==> src/rtl/qsa_pkg.sv <==
// qsa_pkg: FSM state encoding and width helpers shared by the question set allocator.
package qsa_pkg;

    typedef enum logic [2:0] {IDLE, CLEAR, FILL, STREAM, DONE} state_e;

    function automatic int w_idx(input int n);
        return (n <= 1) ? 1 : $clog2(n);
    endfunction

    function automatic int w_cnt(input int n);
        return $clog2(n + 1);
    endfunction

endpackage

==> src/rtl/qsa_argmin.sv <==
// qsa_argmin: picks the non-excluded question code with the lowest count,
// breaking ties by scanning cyclically upward from base_i.
module qsa_argmin #(
    parameter int N_Q = 3,
    parameter int CW  = 3,
    parameter int QW  = 2
) (
    input  logic [N_Q-1:0][CW-1:0] cnt_i,
    input  logic [N_Q-1:0]         excl_i,
    input  logic [QW-1:0]          base_i,
    output logic [QW-1:0]          sel_o
);

    int          idx;
    logic        found;
    logic [CW-1:0] best;

    // strict less-than keeps the earliest candidate in scan order on ties
    always_comb begin
        sel_o = '0;
        found = 1'b0;
        best  = '0;
        idx   = 0;
        for (int k = 0; k < N_Q; k++) begin
            idx = ((base_i == '0) ? 0 : int'(base_i) - 1) + k;
            idx = (idx >= N_Q) ? idx - N_Q : idx;
            if (!excl_i[idx] && (!found || cnt_i[idx] < best)) begin
                found = 1'b1;
                best  = cnt_i[idx];
                sel_o = QW'(idx + 1);
            end
        end
    end

endmodule

==> src/rtl/question_set_allocator.sv <==
// question_set_allocator: fills a students x slots table of question codes
// column by column with balanced counts, then streams it out row-major.
module question_set_allocator
    import qsa_pkg::*;
#(
    parameter int N_STUDENTS  = 5,
    parameter int N_QUESTIONS = 3,
    parameter int N_SLOTS     = 3
) (
    input  logic                              clk,
    input  logic                              rst_n,
    input  logic                              start,
    input  logic [w_cnt(N_QUESTIONS)-1:0]     tie_base,
    output logic                              busy,
    output logic                              out_valid,
    input  logic                              out_ready,
    output logic [w_idx(N_STUDENTS)-1:0]      out_student,
    output logic [w_idx(N_SLOTS)-1:0]         out_slot,
    output logic [w_cnt(N_QUESTIONS)-1:0]     out_question,
    output logic                              done
);

    localparam int SW = w_idx(N_STUDENTS);
    localparam int KW = w_idx(N_SLOTS);
    localparam int QW = w_cnt(N_QUESTIONS);
    localparam int CW = w_cnt(N_STUDENTS);

    if (N_SLOTS < 1 || N_SLOTS > N_QUESTIONS) begin : g_bad_slots
        $error("N_SLOTS must lie in 1..N_QUESTIONS");
    end

    state_e                         state_q;
    logic [QW-1:0]                  tb_q;
    logic [SW-1:0]                  r_q;
    logic [KW-1:0]                  c_q;
    logic [N_QUESTIONS-1:0][CW-1:0] cnt_q;
    logic [QW-1:0]                  tbl_q [N_STUDENTS][N_SLOTS];
    logic [N_QUESTIONS-1:0]         excl;
    logic [QW-1:0]                  sel;

    // codes already placed earlier in the current row are not candidates
    always_comb begin
        excl = '0;
        for (int j = 0; j < N_SLOTS; j++)
            for (int q = 1; q <= N_QUESTIONS; q++)
                if (j < int'(c_q) && int'(tbl_q[r_q][j]) == q) excl[q-1] = 1'b1;
    end

    qsa_argmin #(.N_Q(N_QUESTIONS), .CW(CW), .QW(QW)) u_argmin (
        .cnt_i  (cnt_q),
        .excl_i (excl),
        .base_i (tb_q),
        .sel_o  (sel)
    );

    assign busy         = state_q != IDLE;
    assign out_valid    = state_q == STREAM;
    assign done         = state_q == DONE;
    assign out_student  = out_valid ? r_q : '0;
    assign out_slot     = out_valid ? c_q : '0;
    assign out_question = out_valid ? tbl_q[r_q][c_q] : '0;

    always_ff @(posedge clk or negedge rst_n) begin
        if (!rst_n) begin
            state_q <= IDLE;
            tb_q    <= QW'(1);
            r_q     <= '0;
            c_q     <= '0;
            cnt_q   <= '0;
            for (int i = 0; i < N_STUDENTS; i++)
                for (int j = 0; j < N_SLOTS; j++) tbl_q[i][j] <= '0;
        end else begin
            case (state_q)
                IDLE: if (start) begin
                    tb_q    <= (tie_base == '0 || int'(tie_base) > N_QUESTIONS) ? QW'(1) : tie_base;
                    state_q <= CLEAR;
                end
                CLEAR: begin
                    r_q     <= '0;
                    c_q     <= '0;
                    cnt_q   <= '0;
                    state_q <= FILL;
                    for (int i = 0; i < N_STUDENTS; i++)
                        for (int j = 0; j < N_SLOTS; j++) tbl_q[i][j] <= '0;
                end
                FILL: begin
                    tbl_q[r_q][c_q] <= sel;
                    if (int'(r_q) == N_STUDENTS - 1) begin
                        // column complete: next column starts from zero counts
                        cnt_q   <= '0;
                        r_q     <= '0;
                        c_q     <= (int'(c_q) == N_SLOTS - 1) ? '0 : c_q + 1'b1;
                        state_q <= (int'(c_q) == N_SLOTS - 1) ? STREAM : FILL;
                    end else begin
                        r_q <= r_q + 1'b1;
                        for (int q = 0; q < N_QUESTIONS; q++)
                            if (int'(sel) == q + 1 && cnt_q[q] < CW'(N_STUDENTS)) cnt_q[q] <= cnt_q[q] + 1'b1;
                    end
                end
                STREAM: if (out_ready) begin
                    if (int'(c_q) == N_SLOTS - 1) begin
                        c_q     <= '0;
                        r_q     <= (int'(r_q) == N_STUDENTS - 1) ? '0 : r_q + 1'b1;
                        state_q <= (int'(r_q) == N_STUDENTS - 1) ? DONE : STREAM;
                    end else begin
                        c_q <= c_q + 1'b1;
                    end
                end
                DONE: state_q <= IDLE;
                default: state_q <= IDLE;
            endcase
        end
    end

endmodule

==> config.mk <==
export PLATFORM = ihp-sg13g2
export DESIGN_NAME = question_set_allocator
export DESIGN_NICKNAME = d
export VERILOG_FILES = /design/src/rtl/qsa_pkg.sv /design/src/rtl/qsa_argmin.sv /design/src/rtl/question_set_allocator.sv
export SDC_FILE = /design/constraint.sdc
export NUM_CORES = 1
export LEC_CHECK = 0
export ABC_AREA = 1
export ABC_CLOCK_PERIOD_IN_PS = 6100
export BUFFER_PORTS_ARGS = -buffer_cell sg13g2_buf_2
export CORE_MARGIN = 24
export CORE_UTILIZATION = 40
export CTS_CLUSTER_DIAMETER = 120
export DETAILED_ROUTE_END_ITERATION = 10
export GPL_TIMING_DRIVEN = 1
export SYNTH_ARGS = -nofsm -noshare
export SYNTH_HDL_FRONTEND = slang
export SYNTH_SLANG_ARGS = --single-unit
==> constraint.sdc <==
create_clock -name clk -period 6.1 [get_ports clk]
set_input_delay 0.305 -clock clk [delete_from_list [all_inputs] [get_ports clk]]
set_output_delay 0.305 -clock clk [all_outputs]
set_load 0.02 [all_outputs]
# [Word-level counts from Yosys, hierarchy flattened]
# Index checks and enable logic that the tools add are counted.
[word_totals] register_bits=49 elab_cells=189
[op_classes] n_addsub=14 order_cmp=18 n_eq_ne=25 mux=74 n_bitwise=2 reduce_logical=34
[ops] operator="32-bit 2-to-1 mux" count=4
[ops] operator="32-bit by 3-bit >= comparator with 1-bit output, second input constant" count=3
[ops] operator="32-bit by 4-bit < comparator with 1-bit output, second input constant" count=3
[ops] operator="32-bit by 3-bit subtractor with 32-bit output, second input constant" count=3
[ops] operator="3-bit 2-to-1 mux" count=20
[ops] operator="30-bit case mux with 2 select lines" count=1
[ops] operator="32-bit by 2-bit adder with 32-bit output, second input constant" count=1
[ops] operator="32-bit by 3-bit adder with 32-bit output, second input constant" count=1
[ops] operator="30-bit bitwise mux" count=1
[ops] operator="2-bit 2-to-1 mux" count=12
[ops] operator="3-bit binary-select mux with 2-bit select" count=3
[ops] operator="6-bit binary-select mux with 3-bit select" count=1
[ops] operator="6-bit demux with 3-bit select" count=1
[ops] operator="2-bit equality test, second input constant" count=9
[ops] operator="1-bit 2-to-1 mux" count=18
[ops] operator="6-bit 2-to-1 mux" count=3
[ops] operator="9-bit case mux with 2 select lines" count=1
[ops] operator="1-bit logical AND" count=16
[ops] operator="3-bit by 1-bit adder with 3-bit output, second input constant" count=4
[ops] operator="3-bit case mux with 4 select lines" count=1
[ops] operator="3-bit < comparator, second input constant" count=3
[ops] operator="9-bit 2-to-1 mux" count=1
[ops] operator="3-bit != test, second input constant" count=3
[ops] operator="3-bit case mux with 3 select lines" count=1
[ops] operator="other kinds (31)" count=53

# [Logic depth before layout (Yosys ltp)]
# Gate-level depths: netlist (run 1).
[depth] ltp_word=26 depth_mapped=33 ltp_nobuf=32

# [Hierarchy]
# A second synthesis (run 1) with hierarchy kept.
[hier_totals] hier_cells=474 area_unflattened_um2=5929.3
[modules_own_cells] mod="question_set_allocator" n_inst=1 cells_per_inst=367 area_each_um2=4978.6 seq_area_each_um2=2400.5
[modules_own_cells] mod="qsa_argmin" n_inst=1 cells_per_inst=107 area_each_um2=950.7 seq_area_each_um2=0.0

# [Worst setup path after synthesis (run 1)]
# Ideal clock, no wire load.
[synth_path] path_kind="flip-flop to flip-flop" start="reg r_q[1]" end="reg cnt_q[4] (netlist name)" arrival_time_ps=2194 required_ps=5981 path_slack_ps=3788 path_stages_with_launch=32 path_buffers=2 synth_period_minus_slack_ps=2312 cell_sequence="dfrbpq_1 buf_16 inv_2 nor3_1 nand2_1 and2_1 nand2_1 nor2_1 nand2_1 nand3_1 nand2_1 inv_1 nor3_2 nor2_1 nor2_1 nand2_2 nand2_2 nand2_2 nand2_2 nand2_2 nor2b_1 nor2_2 nand2_2 a21oi_2 and2_1 nand2b_2 buf_8 nand2_2 nand2_2 nand2_2 nand2_1 nand2_2"
[synth_between] elab_chain_cells=25 elab_cells_between_ends=63 classes_between="order compare: 2; eq/ne: 12; mux: 30; bitwise: 1; reduce/logical: 18"
[synth_rtl] item="start: declaration" line_no="question_set_allocator.sv:34" source="logic [SW-1:0] r_q;"
[synth_rtl] item="start signal: assignment" line_no="question_set_allocator.sv:95" source="r_q <= r_q + 1'b1;"
[synth_rtl] item="start signal: assignment" line_no="question_set_allocator.sv:103" source="r_q <= (int'(r_q) == N_STUDENTS - 1) ? '0 : r_q + 1'b1;"
[synth_rtl] item="3-bit inverter with 4-bit output (not written as such)" line_no="question_set_allocator.sv:46" source="if (j < int'(c_q) && int'(tbl_q[r_q][j]) == q) excl[q-1] = 1'b1;"
[synth_rtl] item="6-bit binary-select mux with 3-bit select" line_no="question_set_allocator.sv:46"
[synth_rtl] item="6-bit 2-to-1 mux (not written as such) (2 in a row)" line_no="question_set_allocator.sv:46"
[synth_rtl] item="2-bit equality test / 2-bit by 1-bit equality test with 1-bit output (equally long branches)" line_no="question_set_allocator.sv:46"
[synth_rtl] item="1-bit logical AND" line_no="question_set_allocator.sv:46"
[synth_rtl] item="1-bit 2-to-1 mux (3 in a row)" line_no="question_set_allocator.sv:46"
[synth_rtl] item="1-bit binary-select mux with 2-bit select" line_no="qsa_argmin.sv:27" source="if (!excl_i[idx] && (!found || cnt_i[idx] < best)) begin"
[synth_rtl] item="1-bit 2-to-1 mux (not written as such) (2 in a row)" line_no="qsa_argmin.sv:27"
[synth_rtl] item="(+5 left out)"
[synth_rtl] item="3-bit < comparator / 1-bit logical NOT (equally long branches)" line_no="qsa_argmin.sv:27"
[synth_rtl] item="1-bit logical OR" line_no="qsa_argmin.sv:27"
[synth_rtl] item="1-bit logical AND" line_no="qsa_argmin.sv:27"
[synth_rtl] item="2-bit 2-to-1 mux" line_no="qsa_argmin.sv:27"
[synth_rtl] item="2-bit equality test" line_no="question_set_allocator.sv:97" source="if (int'(sel) == q + 1 && cnt_q[q] < CW'(N_STUDENTS)) cnt_q[q] <= cnt_q[q] + 1'b1;"
[synth_rtl] item="1-bit logical AND" line_no="question_set_allocator.sv:97"
[synth_rtl] item="3-bit != test (no line)"
[synth_rtl] item="2-bit AND reduction (no line)"
[synth_rtl] item="end signal: assignment" line_no="question_set_allocator.sv:69" source="cnt_q <= '0;"
[synth_rtl] item="end signal: assignment" line_no="question_set_allocator.sv:81" source="cnt_q <= '0;"
[synth_rtl] item="end signal: assignment" line_no="question_set_allocator.sv:90" source="cnt_q <= '0;"
[synth_rtl] item="end: declaration" line_no="question_set_allocator.sv:36" source="logic [N_QUESTIONS-1:0][CW-1:0] cnt_q;"
# Parallel ways exist; a longest one is shown, timed or not. The select of a mux whose other input is x is not followed.
# A chain may end at the register's enable or synchronous reset.

# [Worst setup path in the final report (run 1)]
[layout_path] start="reg r_q[1]" end="reg tbl_q[16] (netlist name)"
[layout_between] elab_chain_cells=23 elab_cells_between_ends=63 classes_between="order compare: 4; eq/ne: 9; mux: 32; bitwise: 1; reduce/logical: 17"
[layout_rtl] item="3-bit inverter with 4-bit output (not written as such) *" line_no="question_set_allocator.sv:46, question_set_allocator.sv:87"
[layout_rtl] item="6-bit binary-select mux with 3-bit select" line_no="question_set_allocator.sv:46"
[layout_rtl] item="6-bit 2-to-1 mux (not written as such) (2 in a row)" line_no="question_set_allocator.sv:46"
[layout_rtl] item="2-bit equality test / 2-bit by 1-bit equality test with 1-bit output (equally long branches)" line_no="question_set_allocator.sv:46"
[layout_rtl] item="1-bit logical AND" line_no="question_set_allocator.sv:46"
[layout_rtl] item="1-bit 2-to-1 mux (3 in a row)" line_no="question_set_allocator.sv:46"
[layout_rtl] item="1-bit binary-select mux with 2-bit select" line_no="qsa_argmin.sv:27"
[layout_rtl] item="1-bit 2-to-1 mux (not written as such) (2 in a row)" line_no="qsa_argmin.sv:27"
[layout_rtl] item="(+3 left out)"
[layout_rtl] item="1-bit logical AND" line_no="qsa_argmin.sv:27"
[layout_rtl] item="3-bit 2-to-1 mux / 1-bit 2-to-1 mux (equally long branches)" line_no="qsa_argmin.sv:27"
[layout_rtl] item="3-bit < comparator / 1-bit logical NOT (equally long branches)" line_no="qsa_argmin.sv:27"
[layout_rtl] item="1-bit logical OR" line_no="qsa_argmin.sv:27"
[layout_rtl] item="1-bit logical AND" line_no="qsa_argmin.sv:27"
[layout_rtl] item="2-bit 2-to-1 mux" line_no="qsa_argmin.sv:27"
[layout_rtl] item="30-bit bitwise mux *" line_no="question_set_allocator.sv:87" source="tbl_q[r_q][c_q] <= sel;"
[layout_rtl] item="30-bit case mux with 2 select lines *" line_no="question_set_allocator.sv:73" source="case (state_q)"
[layout_rtl] item="end signal: indexed assignment" line_no="question_set_allocator.sv:87"
[layout_rtl] item="end: declaration" line_no="question_set_allocator.sv:37" source="logic [QW-1:0] tbl_q [N_STUDENTS][N_SLOTS];"
# Every way passes the cells marked *; elsewhere a longest branch is shown, timed or not. The select of a mux whose other input is x is not followed.

==> metrics.txt, run 1 <==
status finished, final reports clean; die footprint 0.02982 mm2; # port buffers 15; Crit Path Category reg -> reg; post-cts resize count 0; crit path DAT 3.26 ns; yosys warns 1; family with the most delay on the worst path simple AND/OR/NAND/NOR gates; DR WL Metal4 303 um; Core Footprint 0.01504 mm2; Post-synth top flop dfrbpq_1; Max Cap Violations 0; ANT nets after route 0; count of different cell masters after synthesis 30; post-synthesis compound-gate area fraction 0.1313; count leader, synth nand2_1; Largest stage delay, worst path 0.24 ns; largest area contributor in the netlist dfrbpq_1; final wirelength 12110 um; xor/xnor share of the synthesized area 0.009338; Simple-Gate Fraction of Synth Area 0.3726; CTS tree built; synthesized instance count 504; vias in the first global route 3400; Crit Path Max Fanout 8; clk slew on worst S/H paths 0.05 ns; Commonest cells post-synth 116 x nand2_1, 67 x inv_1, 58 x nor2_1, 51 x o21ai_1, 49 x dfrbpq_1; DP Area 0.006274 mm2; Leak 0.5495 uW; fin area 0.006443 mm2; Tmin final 3.142 ns; worst hold-check path type in -> reg; CTS Buffer Depth 2; Fin. Hold Viols 0; initial core utilization 0.4135; final setup fails 0; GR Util Metal3 0.09688; Reg power frac 0.403; mux share of post-synthesis cell area 0; fmax 318.3 MHz; pwr/cell area 249.5 mW/mm2; largest net degree at the start of global routing 9; total gr overflow 0; Die Height 172.7 um; clock group share of total power 0.084; drc violations 0; Root Buffer buf_4; maximum vdd drop 9229 uV; Crit path top cell by count nand2_2; CP max-delay cell buf_1; worst-margin pin slew 0.3871 ns; Int Power 886.1 uW; synthesized area 0.006218 mm2; hold_buf cts 0; Iteration-0 DRC Markers 149; Boundary Pins 16; cts bufs inserted 9; max-fanout violation count 0; latest clock arrival within the worst-skew pair 0.24 ns; initial antenna violation count 0; Synth-to-Final Area Change 3.618%; Final Power 1608 uW; fillers 987; GR Layer Usage Metal4 0; DR vias 3282; GRT Resource Usage Total 0.05751; Post-CTS Setup Bufs 0; Routed WL per cell 22.47 um; routed wl Metal3 5804 um; ant diodes 0; Seq/Total Area, Yosys 0.3861; GR Metal2 Demand/Resource 0.1375; DR vias/cell 6.089; Logic pwr share 0.513; clock skew 0.005135 ns; first drt pass iteration count 4; gr busiest metal Metal2; Final HPWL DP 9467 um; H-tree depth 3; RSZ-0062 raised after global routing false; Crit. End Element register; largest family of logic cells by synthesized area simple AND/OR/NAND/NOR gates; Post-Syn Area per Cell 12.34 um2; Yosys reg bits 49; Mapped Nets 510; GPL Wtd Cong 0.4637; worst path bufs/invs 3; pins over their slew limit 0; global-route wire length before repair 20050 um; Clock Sinks 49; Die X-Extent 172.7 um; Psw 720.9 uW; num rows 32; share of cells above drive strength 1 0.1150; final setup TNS 0 ns; Tap Count 0; Synth area leaders dfrbpq_1 39%, nand2_1 14%, o21ai_1 7.4%; Sw Share 0.4484; Max-slew headroom 0.8456; CP required 6.22 ns; top-area cell type share of the netlist area 0.3861; Setup crit start kind register; nets 540; period utilization 0.5150; wire length on Metal2 6003 um
## final timing paths
kind | start | to | slack [ns] | depth (start not counted)
max in group asynchronous | rst_n | tbl_q[1] | 5.05 | 4
min in group asynchronous | rst_n | tb_q[1] | 0.47 | 2
worst min-delay path | tie_base[0] | tb_q[0] | 0.21 | 2
worst min register to register | tbl_q[25] | tbl_q[25] | 0.30 | 2
worst max-delay path | r_q[1] | tbl_q[16] | 2.96 | 25
worst max register to register | r_q[1] | tbl_q[16] | 2.96 | 25
## final cells by class
| type | count | area [um2] | share of cell area |
|---|---|---|---|
| Inverter | 70 | 386.5 | 0.05998 |
| Clock buffer | 9 | 130.6 | 0.02028 |
| Sequential cell | 49 | 2400 | 0.3726 |
| Timing Repair Buffer | 37 | 295.7 | 0.04590 |
| Multi-Input combinational cell | 367 | 3192 | 0.4954 |
| Clock inverter | 7 | 38.10 | 0.005914 |
## cells in the final DEF, fill, tap and decap left out, types with 8 or more instances in the layout
cell type	count
nand2_1	116
inv_1	74
nor2_1	58
o21ai_1	51
dfrbpq_1	49
nand3_1	38
buf_1	22
nand2_2	21
a21oi_1	21
buf_2	15
nor3_1	11
buf_4	9
nor2b_1	8
## flip-flops by register name (all words and copies together), names as in the netlist
signal / flops
tbl_q: 30
cnt_q: 9
r_q: 3
state_q: 3
c_q: 2
tb_q: 2
## per-layer routing
metal / vias to the layer above / share of wire
Metal5: - / 0
Metal4: 0 / 0.025
Metal3: 62 / 0.48
Metal2: 1509 / 0.50
Metal1: 1711 / -
## cell families after synthesis
family                 after synthesis
AND/OR/NAND/NOR                    279
buffers and inverters               88
AO/OA/AOI/OAI                       84
flip-flops                          49
XOR/XNOR                             4
## power by group through the flow
stage / logic, uW / registers, uW / clock network (uW)
after CTS: 825 / 647 / 137
final: 825 / 648 / 135
after global routing: 936 / 658 / 149
after floorplan: 687 / 627 / 0
after detailed placement: 821 / 654 / 0
after global placement: 812 / 653 / 0
## per-stage QoR
stage	cells	worst slack [ns]	hold WS [ns]	utilization
5_1_grt	539	2.617	0.1971	0.4285
4_1_cts	539	2.967	0.1983	0.4285
3_3_place_gp	523	3.056	0.2783	0.4172
2_1_floorplan	504	3.788	0.2668	-
3_5_place_dp	523	2.986	0.2807	0.4172
6_report	539	2.958	0.2057	0.4285
(Power assumes the default switching activity.)
==> run 2: changes to the inputs <==
ABC_CLOCK_PERIOD_IN_PS = 2800   (was 6100)
clock period = 2.8 ns   (was 6.1 ns; I/O delays follow)
==> run 2 against run 1 <==
  * Critical path depth rose by 1
  * Worst setup slack got worse by 2.8 ns
  * Non-clock buffer count grew 28
  * Sequential share of layout area shrank 1.9 points
  * Flip-flop and latch count is the same
  * Total power grew 130%
  * Clock skew is 0.0054 ns higher
  * Via count is 3.5% higher
  * Critical path type unchanged
  * Critical endpoint is now tbl_q[22]
  * Highest routed layer unchanged
==> metrics.txt, run 2 (same netlist as run 1, synthesis figures left out) <==
status finished, final reports clean (unchanged); max-fanout violation count 0 (unchanged); share of cells above drive strength 1 0.1587 (was 0.1150); Tap Count 0 (unchanged); worst-margin pin slew 0.3576 ns (was 0.3871 ns); pwr/cell area 551.1 mW/mm2 (was 249.5 mW/mm2); Fin. Hold Viols 0 (unchanged); routed wl Metal3 5834 um (was 5804 um); largest registers tbl_q: 30 flops, cnt_q: 9 flops (unchanged); crit path DAT 2.77 ns (was 3.26 ns); largest net degree at the start of global routing 9 (unchanged); CP required 2.91 ns (was 6.22 ns); CTS Buffer Depth 2 (unchanged); r2r endpoint tbl_q[22] (was tbl_q[16]); die footprint 0.02982 mm2 (unchanged); GRT Resource Usage Total 0.05624 (was 0.05751); Core Footprint 0.01504 mm2 (unchanged); commonest non-fill, non-tap cell in the layout nand2_1 (unchanged); drc violations 0 (unchanged); H-tree depth 3 (unchanged); Root Buffer buf_4 (unchanged); vias in the first global route 3267 (was 3400); Synth-to-Final Area Change 9.542% (was 3.618%); CP max-delay cell dfrbpq_2 (was buf_1); fillers 961 (was 987); DR vias 3396 (was 3282); period utilization 0.9510 (was 0.5150); final setup fails 0 (unchanged); Setup crit start kind register (unchanged); worst setup margin 0.1372 ns (was 2.958 ns); family with the most delay on the worst path simple AND/OR/NAND/NOR gates (unchanged); Die X-Extent 172.7 um (unchanged); Final HPWL DP 9374 um (was 9467 um); r2r worst-path depth 26 (was 25); total gr overflow 0 (unchanged); ANT nets after route 0 (unchanged); Largest stage delay, worst path 0.23 ns (was 0.24 ns); clock group share of total power 0.079 (was 0.084); worst path bufs/invs 8 (was 3); Die Height 172.7 um (unchanged); clock skew 0.01050 ns (was 0.005135 ns); initial core utilization 0.4135 (unchanged); fmax 375.5 MHz (was 318.3 MHz); Leak 0.5353 uW (was 0.5495 uW); Int Power 2110 uW (was 886.1 uW); DR WL Metal4 344 um (was 303 um); R2R Setup Slk 0.14 ns (was 2.96 ns); Reg power frac 0.380 (was 0.403); Crit path top cell by count buf_1 (was nand2_2); Clock Sinks 49 (unchanged); initial antenna violation count 0 (unchanged); clk slew on worst S/H paths 0.06 ns (was 0.05 ns); dpl cells 526 (was 523); Max Cap Violations 0 (unchanged); Boundary Pins 16 (unchanged); commonest cells after routing, fill and taps aside 112 x nand2_1, 73 x inv_1, 52 x nor2_1 (was 116 x nand2_1, 74 x inv_1, 58 x nor2_1); Psw 1644 uW (was 720.9 uW); cts bufs inserted 9 (unchanged); Sw Share 0.4379 (was 0.4484); pins over their slew limit 0 (unchanged); DR vias/cell 5.989 (was 6.089); final setup TNS 0 ns (unchanged); Post-Layout Cell Count 567 (was 539); Routed WL per cell 21.85 um (was 22.47 um); CTS tree built (unchanged); Hold Crit Depth 2 (unchanged); Iteration-0 DRC Markers 197 (was 149); GPL Wtd Cong 0.4693 (was 0.4637); latest clock arrival within the worst-skew pair 0.24 ns (about the same); maximum vdd drop 13220 uV (was 9229 uV); # port buffers 15 (unchanged); Crit Reg-Reg Startpoint r_q[1] (unchanged); WHS Endpoint tb_q[0] (unchanged); global-route wire length before repair 19390 um (was 20050 um); max reg flops 30 (unchanged); pre-CTS setup slack 0.05746 ns (was 2.986 ns); Most flops, register tbl_q (unchanged); Logic pwr share 0.540 (was 0.513); Max-slew headroom 0.8574 (was 0.8456); hold path start tie_base[0] (unchanged); final wirelength 12390 um (was 12110 um); ant diodes 0 (unchanged); Crit. End Element register (unchanged); hold_buf cts 0 (unchanged); wire length on Metal2 6208 um (was 6003 um); nets 568 (was 540); Tmin final 2.663 ns (was 3.142 ns); Final Core Density 0.4529 (was 0.4285); worst hold-check path type in -> reg (unchanged); Crit Path Category reg -> reg (unchanged); first drt pass iteration count 4 (unchanged); Crit Path Max Fanout 8 (unchanged); num rows 32 (unchanged)
-- run 2: cell types whose count changed in the layout (fill, tap and decap cells not counted), moves of 3 or more --
cell / delta
dfrbpq_1: -3
buf_1: +18
nor2_1: -6
nand2_1: -4
nand2_2: +4
buf_2: +5
dfrbpq_2: +3
buf_8: +5
nor2_2: +6
-- run 2: worst reg2reg max path, stage delays in order (launching register included) --
cell and delay [ns]:
dfrbpq_2 0.23, buf_1 0.10, nor3_2 0.20, buf_1 0.14, nand2_1 0.05, nand3_1 0.07
nor2_2 0.05, nand2_1 0.05, nand3_1 0.13, buf_1 0.10, buf_1 0.07, inv_1 0.06
nor2_1 0.04, a221oi_1 0.09, buf_2 0.14, buf_8 0.08, nand3_1 0.09, nand2_2 0.07
nor2_2 0.04, nor2_2 0.06, nand2_2 0.06, a21oi_2 0.09, o21ai_1 0.12, nand2_2 0.05
nand2b_2 0.09, buf_2 0.15, o21ai_1 0.11
-- run 2: timing repair --
action / 4_1_cts / 5_1_grt
setup buffers: 0 / 26
endpoints found under the setup margin: 0 / 39
resized for setup: 0 / 28
-- run 2: power groups by stage --
stage / combinational (uW) / sequential, uW / clock [uW]
finish: 2030 / 1430 / 298
global route: 2240 / 1450 / 332
CTS: 1840 / 1420 / 306
detailed placement: 1830 / 1440 / 0
global placement: 1810 / 1430 / 0
floorplan: 1500 / 1370 / 0
-- run 2: area by class of cell --
type	instances	area (um2)	area share
flip-flops and latches	49	2406	0.3532
multi-input cells	367	3251	0.4774
clock inverters	7	38.10	0.005594
repair buffers	65	589.7	0.08657
inverters	70	395.5	0.05807
clock buffers	9	130.6	0.01918
-- run 2: worst max path at each step --
stage / from / end / slack (ns) / cells after the start
after global placement: r_q[1] / tbl_q[22] / 0.04 / 22
after global routing: r_q[1] / tbl_q[22] / -0.09 / 26
final: r_q[1] / tbl_q[22] / 0.14 / 26
after detailed placement: r_q[1] / tbl_q[16] / 0.06 / 26
after CTS: r_q[1] / tbl_q[22] / 0.004 / 26
after floorplan: r_q[1] / cnt_q[4] / 0.49 / 31
-- run 2: metal layers --
metal / vias to the layer above / track usage / share of wire
Metal1: 1773 / - / -
Metal2: 1552 / 0.1358 / 0.50
Metal3: 71 / 0.09366 / 0.47
Metal4: 0 / 0 / 0.028
Metal5: - / 0 / 0
-- run 2: metrics by stage --
| stage | power [uW] | hold slack (ns) | area [um2] |
|---|---|---|---|
| after CTS | 3569 | 0.02242 | 6481 |
| final | 3754 | 0.03664 | 6811 |
| after floorplan | 2861 | 0.2213 | 6218 |
| after global placement | 3245 | 0.2802 | 6312 |
| after detailed placement | 3266 | 0.2828 | 6312 |
| after global routing | 4025 | 0.01529 | 6811 |
==> run 3: changes to the inputs <==
ABC_AREA = not set   (was 1)
==> run 3 against run 2 <==
  * Cell count shrank 1.8%
  * Highest routed layer is now Metal5
  * Maximum frequency grew 0.66%
  * Final area grew 3.6%
  * Worst setup slack gained 0.017 ns
  * Wire length grew 13%
  * Register-to-register slack gained 0.02 ns
  * Non-clock buffer count grew 13
==> metrics.txt, run 3 <==
# port buffers 15 (unchanged); status finished, final reports clean (unchanged); DR vias/cell 6.641 (was 5.989); top-area cell type share of the netlist area 0.3535 (was 0.3861); worst path bufs/invs 3 (was 8); GPL Wtd Cong 0.4843 (was 0.4693); footprint of the multi-input gates 0.003738 mm2 (was 0.003251 mm2); vias in the first global route 3634 (was 3267); ant diodes 0 (unchanged); largest net degree at the start of global routing 9 (unchanged); largest area contributor in the netlist dfrbpq_1 (unchanged); final setup fails 0 (unchanged); total gr overflow 0 (unchanged); drc violations 0 (unchanged); Most flops, register tbl_q (unchanged); GRT Resource Usage Total 0.05893 (was 0.05624); Iteration-0 DRC Markers 172 (was 197); synthesized instance count 504 (unchanged); num rows 33 (was 32); count of different cell masters after synthesis 37 (was 30); Synth area leaders dfrbpq_1 35%, o21ai_1 10%, nand2_1 8.6% (was dfrbpq_1 39%, nand2_1 14%, o21ai_1 7.4%); CP required 2.90 ns (was 2.91 ns); H-tree depth 3 (unchanged); Root Buffer buf_4 (unchanged); yosys warns 1 (unchanged); CP max-delay cell dfrbpq_1 (was dfrbpq_2); DR vias 3699 (was 3396); Clock Sinks 49 (unchanged); crit path cell chain buf_2 -> mux2_1 -> a22oi_1 -> a21oi_1 -> a22oi_1 -> buf_2 -> a21oi_2 -> or4_1 -> nor4_2 -> a221oi_1 -> o21ai_1 -> nor2b_2 -> nand2b_2 -> buf_4 -> o21ai_1; Post-Syn Area per Cell 13.47 um2 (was 12.34 um2); final wirelength 14040 um (was 12390 um); worst hold-check path type in -> reg (unchanged); global-route wire length before repair 21990 um (was 19390 um); nets 558 (was 568); ANT nets after route 0 (unchanged); commonest non-fill, non-tap cell in the layout nand2_1 (unchanged); max reg flops 30 (unchanged); Crit. End Element register (unchanged); max-fanout violation count 0 (unchanged); Die X-Extent 178.3 um (was 172.7 um); commonest cells after routing, fill and taps aside 80 x nand2_1, 75 x o21ai_1, 53 x buf_1 (was 112 x nand2_1, 73 x inv_1, 52 x nor2_1); Mapped Nets 510 (unchanged); latest clock arrival within the worst-skew pair 0.23 ns (was 0.24 ns); Final HPWL DP 10720 um (was 9374 um); initial core utilization 0.4185 (was 0.4135); Boundary Pins 16 (unchanged); CTS tree built (unchanged); fmax 378.0 MHz (was 375.5 MHz); Routed WL per cell 25.20 um (was 21.85 um); family with the most delay on the worst path compound AO/OA/AOI/OAI gates (was simple AND/OR/NAND/NOR gates); R2R Setup Slk 0.15 ns (was 0.14 ns); Setup crit start kind register (unchanged); Tmin final 2.645 ns (was 2.663 ns); worst-margin pin slew 0.4151 ns (was 0.3576 ns); final setup TNS 0 ns (unchanged); Max-slew headroom 0.8345 (was 0.8574); Core Footprint 0.01623 mm2 (was 0.01504 mm2); Fin. Hold Viols 0 (unchanged); clk slew on worst S/H paths 0.05 ns (was 0.06 ns); Synth-to-Final Area Change 3.954% (was 9.542%); clock skew 0.006806 ns (was 0.01050 ns); Die Height 178.3 um (was 172.7 um); die footprint 0.03179 mm2 (was 0.02982 mm2); Crit Path Max Fanout 8 (unchanged); Seq. cell area 0.002400 mm2 (was 0.002406 mm2); period utilization 0.9448 (was 0.9510); synthesized area 0.006791 mm2 (was 0.006218 mm2); initial antenna violation count 0 (unchanged); Crit Path Category reg -> reg (unchanged); largest registers tbl_q: 30 flops, cnt_q: 9 flops (unchanged); Largest stage delay, worst path 0.26 ns (was 0.23 ns); Seq/Total Area, Yosys 0.3535 (was 0.3861); pins over their slew limit 0 (unchanged); count leader, synth nand2_1 (unchanged); Commonest cells post-synth 80 x nand2_1, 75 x o21ai_1, 49 x dfrbpq_1, 36 x a21oi_1, 30 x nor2_1 (was 116 x nand2_1, 67 x inv_1, 58 x nor2_1, 51 x o21ai_1, 49 x dfrbpq_1); Tap Count 0 (unchanged); Yosys reg bits 49 (unchanged); Post-synth top flop dfrbpq_1 (unchanged); share of cells above drive strength 1 0.08618 (was 0.1587); CTS Buffer Depth 2 (unchanged); fillers 1055 (was 961); crit path DAT 2.75 ns (was 2.77 ns); cts bufs inserted 9 (unchanged); Max Cap Violations 0 (unchanged); hold_buf cts 0 (unchanged); RSZ-0062 raised after global routing false; first drt pass iteration count 4 (unchanged)
## run 3: cell types whose count changed after synthesis, moves of 15 or more
| cell | previous run | this run |
|---|---|---|
| inv_1 | 67 | 25 |
| nand2_1 | 116 | 80 |
| nor2_1 | 58 | 30 |
| o21ai_1 | 51 | 75 |
| nand3_1 | 38 | 17 |
| nand2_2 | 21 | 1 |
| a22oi_1 | 3 | 22 |
| a21oi_1 | 21 | 36 |
| mux2_1 | 0 | 15 |
## run 3: repair_timing
item / 4_1_cts / 5_1_grt
endpoints found under the setup margin: 5 / 30
resized for setup: 0 / 6
setup buffers: 3 / 17
hold endpoints to repair: 0 / 0
pin swaps: 1 / 6
cloned: 0 / 0
## run 3: cells by family after synthesis
group                  synth area share
AND/OR/NAND/NOR                  0.2862
AO/OA/AOI/OAI                    0.2219
buffers and inverters           0.09619
flip-flops                       0.3535
multiplexers                    0.04008
XOR/XNOR                       0.002138
## run 3: path summary, 6_finish.rpt
| check | start | to | cells after the start |
|---|---|---|---|
| worst max-delay path | r_q[2] | tbl_q[21] | 15 |
| worst min-delay path | tie_base[1] | tb_q[0] | 3 |
| worst max register to register | r_q[2] | tbl_q[21] | 15 |
| worst min register to register | tbl_q[11] | tbl_q[11] | 2 |
| max in group asynchronous | rst_n | tbl_q[8] | 4 |
| min in group asynchronous | rst_n | c_q[1] | 2 |
## run 3: metal layers
metal / global-route usage / wire [um]
Metal2: 0.1432 / 7118
Metal3: 0.09641 / 6309
Metal4: 0.001427 / 592
Metal5: 0 / 13
## run 3: cell type report
| type | instances | share of cell area |
|---|---|---|
| clock buffer | 9 | 0.01850 |
| sequential | 49 | 0.3400 |
| clock inverter | 7 | 0.005397 |
| inverter | 25 | 0.01928 |
| timing repair buffer | 78 | 0.08738 |
| multi-input combinational | 389 | 0.5294 |
## run 3: tightest hold or removal path, delay by kind of cell
kind / cells / cell delay (ns)
and+or+nand+nor: 1 / 0.04
buffers and inverters: 1 / 0.06
AOI/OAI and AO/OA: 1 / 0.05
## run 3: stage by stage
step,std cells,util,setup WS (ns),hold WS [ns],cell area (um2)
2_1_floorplan,504,-,0.5815,0.2370,6791
3_3_place_gp,521,0.4150,0.07717,0.2712,6733
3_5_place_dp,521,0.4150,0.006612,0.2765,6733
4_1_cts,540,0.4267,0.02328,0.08209,6924
5_1_grt,557,0.4351,0.002493,0.07309,7060
6_report,557,0.4351,0.1546,0.09750,7060
Power of run 3 is not shown: default switching activity piles up to over one toggle a cycle in this logic, so the estimate is an artifact.
